$ cat config.mk
export PLATFORM = ihp-sg13g2
export DESIGN_NAME = adc_cmd_scheduler
export DESIGN_NICKNAME = d
export VERILOG_FILES = /design/src/rtl/adc_cmd_scheduler.sv
export SDC_FILE = /design/constraint.sdc
export NUM_CORES = 1
export LEC_CHECK = 0
export BUFFER_PORTS_ARGS = -buffer_cell sg13g2_buf_2
export CORE_ASPECT_RATIO = 0.5
export CORE_UTILIZATION = 60
export CTS_CLUSTER_SIZE = 4
export DETAILED_ROUTE_END_ITERATION = 6
export PLACE_DENSITY_LB_ADDON = 0.2
export SKIP_CTS_REPAIR_TIMING = 1
export SYNTH_ARGS = -nofsm -noshare
export SYNTH_HDL_FRONTEND = slang
export SYNTH_SLANG_ARGS = --single-unit
$ cat constraint.sdc
create_clock -name clk -period 3.14 [get_ports clk]
set_clock_uncertainty 0.1 [all_clocks]
set_input_delay 0 -clock clk [delete_from_list [all_inputs] [get_ports clk]]
set_output_delay 0 -clock clk [all_outputs]
set_load 0.02 [all_outputs]
$ cat src/rtl/adc_cmd_scheduler.sv
// rtl/adc_cmd_scheduler.sv - ADC register-write scheduler: init sequence, DES on/off and user writes over a 3-wire serial port
module adc_cmd_scheduler #(
    parameter int          CLK_DIV      = 4,
    parameter int          GAP_CYCLES   = 8,
    parameter logic [3:0]  DES_ADDR     = 4'h9,
    parameter logic [15:0] DES_ON_DATA  = 16'h8000,
    parameter logic [15:0] DES_OFF_DATA = 16'h0000
) (
    input  logic        clk,
    input  logic        rst,
    input  logic        init,
    input  logic        des_enable,
    input  logic        des_disable,
    input  logic        wr_req,
    input  logic [3:0]  wr_addr,
    input  logic [15:0] wr_data,
    output logic        wr_ack,
    output logic        busy,
    output logic        frame_done,
    output logic        des_active,
    output logic        sclk,
    output logic        sdata,
    output logic        select
);

    localparam int DW = $clog2(CLK_DIV + 1);
    localparam int GW = $clog2(GAP_CYCLES + 1);
    localparam logic [DW-1:0] DIV_LAST = DW'(CLK_DIV - 1);
    localparam logic [GW-1:0] GAP_LAST = GW'(GAP_CYCLES - 1);

    typedef enum logic [1:0] {IDLE, LOAD, SHIFT, GAP} state_t;
    typedef enum logic [2:0] {SRC_NONE, SRC_INIT, SRC_DIS, SRC_EN, SRC_WR} src_t;

    state_t        state, state_nx;
    src_t          sel_src, cur_src;
    logic          init_pend, dis_pend, en_pend;
    logic          init_rem;
    logic [1:0]    next_idx;
    logic [1:0]    sel_idx;
    logic [3:0]    sel_addr, cur_addr;
    logic [15:0]   sel_data;
    logic [31:0]   sel_frame, shreg;
    logic [DW-1:0] div_cnt;
    logic          phase;
    logic [4:0]    bit_cnt;
    logic [GW-1:0] gap_cnt;
    logic          des_state;
    logic          any_req, load_go, bit_end, shift_done, gap_done;

    function automatic logic [19:0] init_entry(input logic [1:0] idx);
        case (idx)
            2'd0:    return {4'h1, 16'hB2FF};
            2'd1:    return {4'h2, 16'h007F};
            default: return {4'h3, 16'h807F};
        endcase
    endfunction

    // An unfinished init sequence outranks everything except a fresh init pulse,
    // so nothing can be interleaved between its entries.
    always_comb begin
        sel_src  = SRC_NONE;
        sel_idx  = 2'd0;
        sel_addr = 4'h0;
        sel_data = 16'h0000;
        if (init_pend) begin
            sel_src = SRC_INIT;
            sel_idx = 2'd0;
        end else if (init_rem) begin
            sel_src = SRC_INIT;
            sel_idx = next_idx;
        end else if (dis_pend) begin
            sel_src = SRC_DIS;
        end else if (en_pend) begin
            sel_src = SRC_EN;
        end else if (wr_req) begin
            sel_src = SRC_WR;
        end
        case (sel_src)
            SRC_INIT: {sel_addr, sel_data} = init_entry(sel_idx);
            SRC_DIS:  begin sel_addr = DES_ADDR; sel_data = DES_OFF_DATA; end
            SRC_EN:   begin sel_addr = DES_ADDR; sel_data = DES_ON_DATA;  end
            SRC_WR:   begin sel_addr = wr_addr;  sel_data = wr_data;      end
            default:  begin sel_addr = 4'h0;     sel_data = 16'h0000;     end
        endcase
        sel_frame = {12'h001, sel_addr, sel_data};
    end

    assign any_req    = init_pend | init_rem | dis_pend | en_pend | wr_req
                      | init | des_enable | des_disable;
    assign load_go    = (state == LOAD) && (sel_src != SRC_NONE);
    assign bit_end    = (state == SHIFT) && (div_cnt == DIV_LAST);
    assign shift_done = bit_end && phase && (bit_cnt == 5'd31);
    assign gap_done   = (state == GAP) && (gap_cnt == GAP_LAST);

    always_comb begin
        state_nx = state;
        case (state)
            IDLE:    if (any_req) state_nx = LOAD;
            LOAD:    state_nx = load_go ? SHIFT : IDLE;
            SHIFT:   if (shift_done) state_nx = GAP;
            GAP:     if (gap_done) state_nx = any_req ? LOAD : IDLE;
            default: state_nx = IDLE;
        endcase
    end

    always_ff @(posedge clk) begin
        if (rst) state <= IDLE;
        else     state <= state_nx;
    end

    always_ff @(posedge clk) begin
        if (rst) begin
            init_pend <= 1'b0;
            dis_pend  <= 1'b0;
            en_pend   <= 1'b0;
            init_rem  <= 1'b0;
            next_idx  <= 2'd0;
            cur_src   <= SRC_NONE;
            cur_addr  <= 4'h0;
            shreg     <= 32'h0;
            div_cnt   <= '0;
            phase     <= 1'b0;
            bit_cnt   <= 5'd0;
            gap_cnt   <= '0;
            des_state <= 1'b0;
        end else begin
            if (init)                                  init_pend <= 1'b1;
            else if (load_go && sel_src == SRC_INIT)   init_pend <= 1'b0;

            // A disable wins a same-cycle collision and cancels any pending enable.
            if (des_disable)                           dis_pend <= 1'b1;
            else if (des_enable)                       dis_pend <= 1'b0;
            else if (load_go && sel_src == SRC_DIS)    dis_pend <= 1'b0;

            if (des_enable && !des_disable)            en_pend <= 1'b1;
            else if (des_disable)                      en_pend <= 1'b0;
            else if (load_go && sel_src == SRC_EN)     en_pend <= 1'b0;

            if (load_go) begin
                shreg    <= sel_frame;
                cur_src  <= sel_src;
                cur_addr <= sel_addr;
                init_rem <= (sel_src == SRC_INIT) && (sel_idx != 2'd2);
                if (sel_src == SRC_INIT) next_idx <= sel_idx + 2'd1;
                div_cnt  <= '0;
                phase    <= 1'b0;
                bit_cnt  <= 5'd0;
            end

            if (state == SHIFT) begin
                if (bit_end) begin
                    div_cnt <= '0;
                    if (!phase) begin
                        phase <= 1'b1;
                    end else begin
                        phase <= 1'b0;
                        if (!shift_done) begin
                            bit_cnt <= bit_cnt + 5'd1;
                            shreg   <= {shreg[30:0], 1'b0};
                        end
                    end
                end else begin
                    div_cnt <= div_cnt + DW'(1);
                end
            end

            if (shift_done)          gap_cnt <= '0;
            else if (state == GAP)   gap_cnt <= gap_cnt + GW'(1);

            if (gap_done && (cur_src == SRC_EN || cur_src == SRC_DIS) && cur_addr == DES_ADDR)
                des_state <= (cur_src == SRC_EN);
        end
    end

    // Outputs are forced to their idle levels for as long as rst is held.
    assign sclk       = !rst && (state == SHIFT) && phase;
    assign select     = rst || !(load_go || state == SHIFT);
    assign sdata      = !rst && (load_go ? sel_frame[31] : (state == SHIFT) ? shreg[31] : 1'b0);
    assign wr_ack     = !rst && load_go && (sel_src == SRC_WR);
    assign frame_done = !rst && gap_done;
    assign busy       = !rst && ((state != IDLE) || init_pend || dis_pend || en_pend || init_rem || wr_req);
    assign des_active = !rst && des_state;

endmodule

==> metrics.md <==
| Metric | Value |
|---|---|
| DR pass1 iterations | `4` |
| CP max stage cell | `nor2b_1` |
| Capture point of the critical path | `shreg[9]$_SDFF_PP0_` |
| Routed Antenna Nets | `0` |
| WL Metal3 | `4940 µm` |
| Die Y | `104 µm` |
| Critical path buffer and inverter count | `3` |
| Core area | `0.00885 mm²` |
| Max Used Layer | `Metal4` |
| Layout cell share with drive strength beyond 1 | `11.6%` |
| Worst hold path type | `in2reg` |
| Antenna diodes | `0` |
| Via count of the routed design | `2989` |
| Peak Freq | `559 MHz` |
| Violated checks | `hold timing, fanout limit` |
| Post-Route WL | `11900 µm` |
| Final Total Pwr | `0.00194 W` |
| Mapped cell area | `0.00572 mm²` |
| CP max stage delay | `310 ps` |
| First-pass GRT wire length | `18000 µm` |
| Syn avg cell area | `16.5 µm²` |
| Max-slew violation count | `0` |
| Min Tclk post-route | `1790 ps` |
| DRC | `0` |
| Metal4 wire len | `733 µm` |
| Post-Syn Instances | `346` |
| Yosys cell types | `36` |
| Lkg Pwr | `156 nW` |
| Seq/Total Area, Yosys | `52.3%` |
| Grt total ovfl | `0` |
| Die area | `0.0180 mm²` |
| RSZ-0062 raised after global routing | `false` |
| CTS tree | `done` |
| Final cycle utilization of the critical path | `57.0%` |
| Vias in the first global route | `2844` |
| CTS Sinks | `61` |
| Fin. Hold Viols | `1` |
| Delay-heaviest family, CP | `buffers and inverters` |
| Slew headroom | `83.9%` |
| Hold wc startpoint | `wr_data[13]` |
| Cts bufs inserted | `17` |
| Die width | `173 µm` |
| Post-Layout Cell Count | `484` |
| Final-stage net count | `509` |
| CP most frequent cell | `buf_1` |
| Placed cells | `441` |
| Setup_tns | `0 ps` |
| Arr. time, crit path | `1890 ps` |
| Yosys reg bits | `61` |
| CP Depth | `8` |
| Outcome | `finished, violations left` |
| Reg2reg setup slack | `1350 ps` |
| Layout area overhead | `24.8%` |
| Reg2Reg Depth | `8` |
| TAP cells | `0` |
| Number of port buffers | `32` |
| Largest net degree at the start of global routing | `17` |
| Clock root cell | `buf_4` |
| Clock Path Buffers | `2` |
| Starting density of the core | `64.6%` |
| Synth warn | `1` |
| Clock latency on the worst-skew pair | `330 ps` |
| DRT iter0 DRCs | `233` |
| Hpwl dp | `8440 µm` |
| Commonest cells after routing, fill and taps aside | `dfrbpq_1, tiehi, a21oi_1` |
| Crit end category | `register` |
| Critical R2R Launch | `state[0]$_SDFFE_PP0P_` |
| Slew @ Worst Pin | `403 ps` |
| Max-Cap Viols | `0` |
| H-tree levels | `4` |
| Global-route usage over all layers | `8.82%` |
| Final setup vio count | `0` |
| WHS | `-21.4 ps` |
| CP max FO | `8` |
| R2r endpoint | `shreg[9]$_SDFF_PP0_` |
| Metal2 wire length | `6210 µm` |
| GPL Wtd Cong | `0.507` |
| Max VDD drop | `2.41 mV` |
| CP required | `3240 ps` |
| Pins over their fanout limit | `1` |
| Worst setup path start | `state[0]$_SDFFE_PP0P_` |
| FP Rows | `17` |
| Critical path, cell by cell | `buf_1 > nor2b_1 > o21ai_1 > buf_1 > buf_1 > nand2b_1 > nand3_1 > a21oi_1` |
| Power Density | `272 mW/mm²` |
| CP Class | `reg2reg` |
| Top_reg_cell synth | `dfrbpq_1` |
| WL/cell | `24.6 µm` |
| Clock-pin transition on the worst setup and hold timing paths | `30 ps` |
| CP Launch Type | `register` |
| Vias per cell | `6.18` |
| Antenna violations before repair | `0` |
| Num ports | `33` |
[per-stage QoR]
| stage | cell area, µm² | setup slack (ps) | util [%] | hold WS, ps |
|---|---|---|---|---|
| 2_1_floorplan | 6150 | 1850 | - | -41.3 |
| 3_3_place_gp | 6350 | 1500 | 71.7 | 47.4 |
| 5_1_grt | 7130 | 1200 | 80.6 | 19.7 |
| 3_5_place_dp | 6350 | 1420 | 71.7 | 61.0 |
| 6_report | 7130 | 1350 | 80.6 | -21.4 |
| 4_1_cts | 6760 | 1390 | 76.3 | -285 |
[synth_stat cells, types with 4 or more instances]
cell type   n  area share, %
dfrbpq_1   61             52
a21oi_1    40            6.4
nor2_1     35            4.4
o21ai_1    31            4.9
nand3_1    30            4.8
a22oi_1    25            4.7
nand2_1    20            2.5
nand2b_1   13            2.1
buf_1      12            1.5
and2_1      8            1.3
inv_1       8           0.76
buf_2       6           0.95
or2_1       6           0.95
nor2b_1     5           0.79
nor3_1      5           0.79
and4_1      4            1.0
nand4_1     4           0.76
[metal layers]
metal | vias up | GRT usage [%]
Metal4 | 0 | 0.156
Metal2 | 1354 | 23.1
Metal3 | 148 | 13.4
Metal1 | 1487 | -
Metal5 | - | 0
[where the power goes]
group | switching (W) | internal [W] | total [W]
clock | 0.000223 | 0.000386 | 0.000609
combinational | 0.000124 | 0.0000808 | 0.000204
sequential | 0.0000199 | 0.00111 | 0.00113
total | 0.000366 | 0.00158 | 0.00194
[registers in the layout (all words and copies together), names as in the netlist]
signal and cells:
shreg 32, bit_cnt 5, cur_addr 4, gap_cnt 4, cur_src 3, div_cnt 3, next_idx 2, state 2
des_state 1, dis_pend 1, en_pend 1, init_pend 1, init_rem 1, phase 1
[worst min-delay path, stage by stage]
cell and delay [ps]:
buf_2 60, o21ai_1 50, nand3_1 50, nand3_1 80, a21oi_1 90
[how the worst min path moves through the flow]
stage / cells past startpoint / to / slack, ps
2_1_floorplan: 1 / en_pend$_SDFFE_PP0P_ / -40
3_3_place_gp: 2 / en_pend$_SDFFE_PP0P_ / 50
3_5_place_dp: 2 / en_pend$_SDFFE_PP0P_ / 60
4_1_cts: 2 / en_pend$_SDFFE_PP0P_ / -290
5_1_grt: 4 / cur_addr[1]$_SDFFE_PP0P_ / 20
6_report: 5 / shreg[13]$_SDFF_PP0_ / -20
[cells by family (layout without fill, tap and decap cells)]
group | Yosys count | count (layout) | synth area share, %
flops | 61 | 61 | 52.3
buf+inv | 32 | 110 | 5.78
simple gates | 146 | 146 | 23.2
other cells | 1 | 61 | 0.127
xor+xnor | 4 | 4 | 1.02
compound gates | 101 | 101 | 17.2
mux | 1 | 1 | 0.318
[layout make-up]
class                           count  area, µm²
Multi-Input combinational cell    252       2390
Timing Repair Buffer               82        862
Fill cell                         353       1720
Clock buffer                       17        392
Tie cell                           61        443
Inverter                            8       43.5
Clock inverter                      3       16.3
Sequential cell                    61       2990
Note: power is estimated with default switching activity, not from simulation.
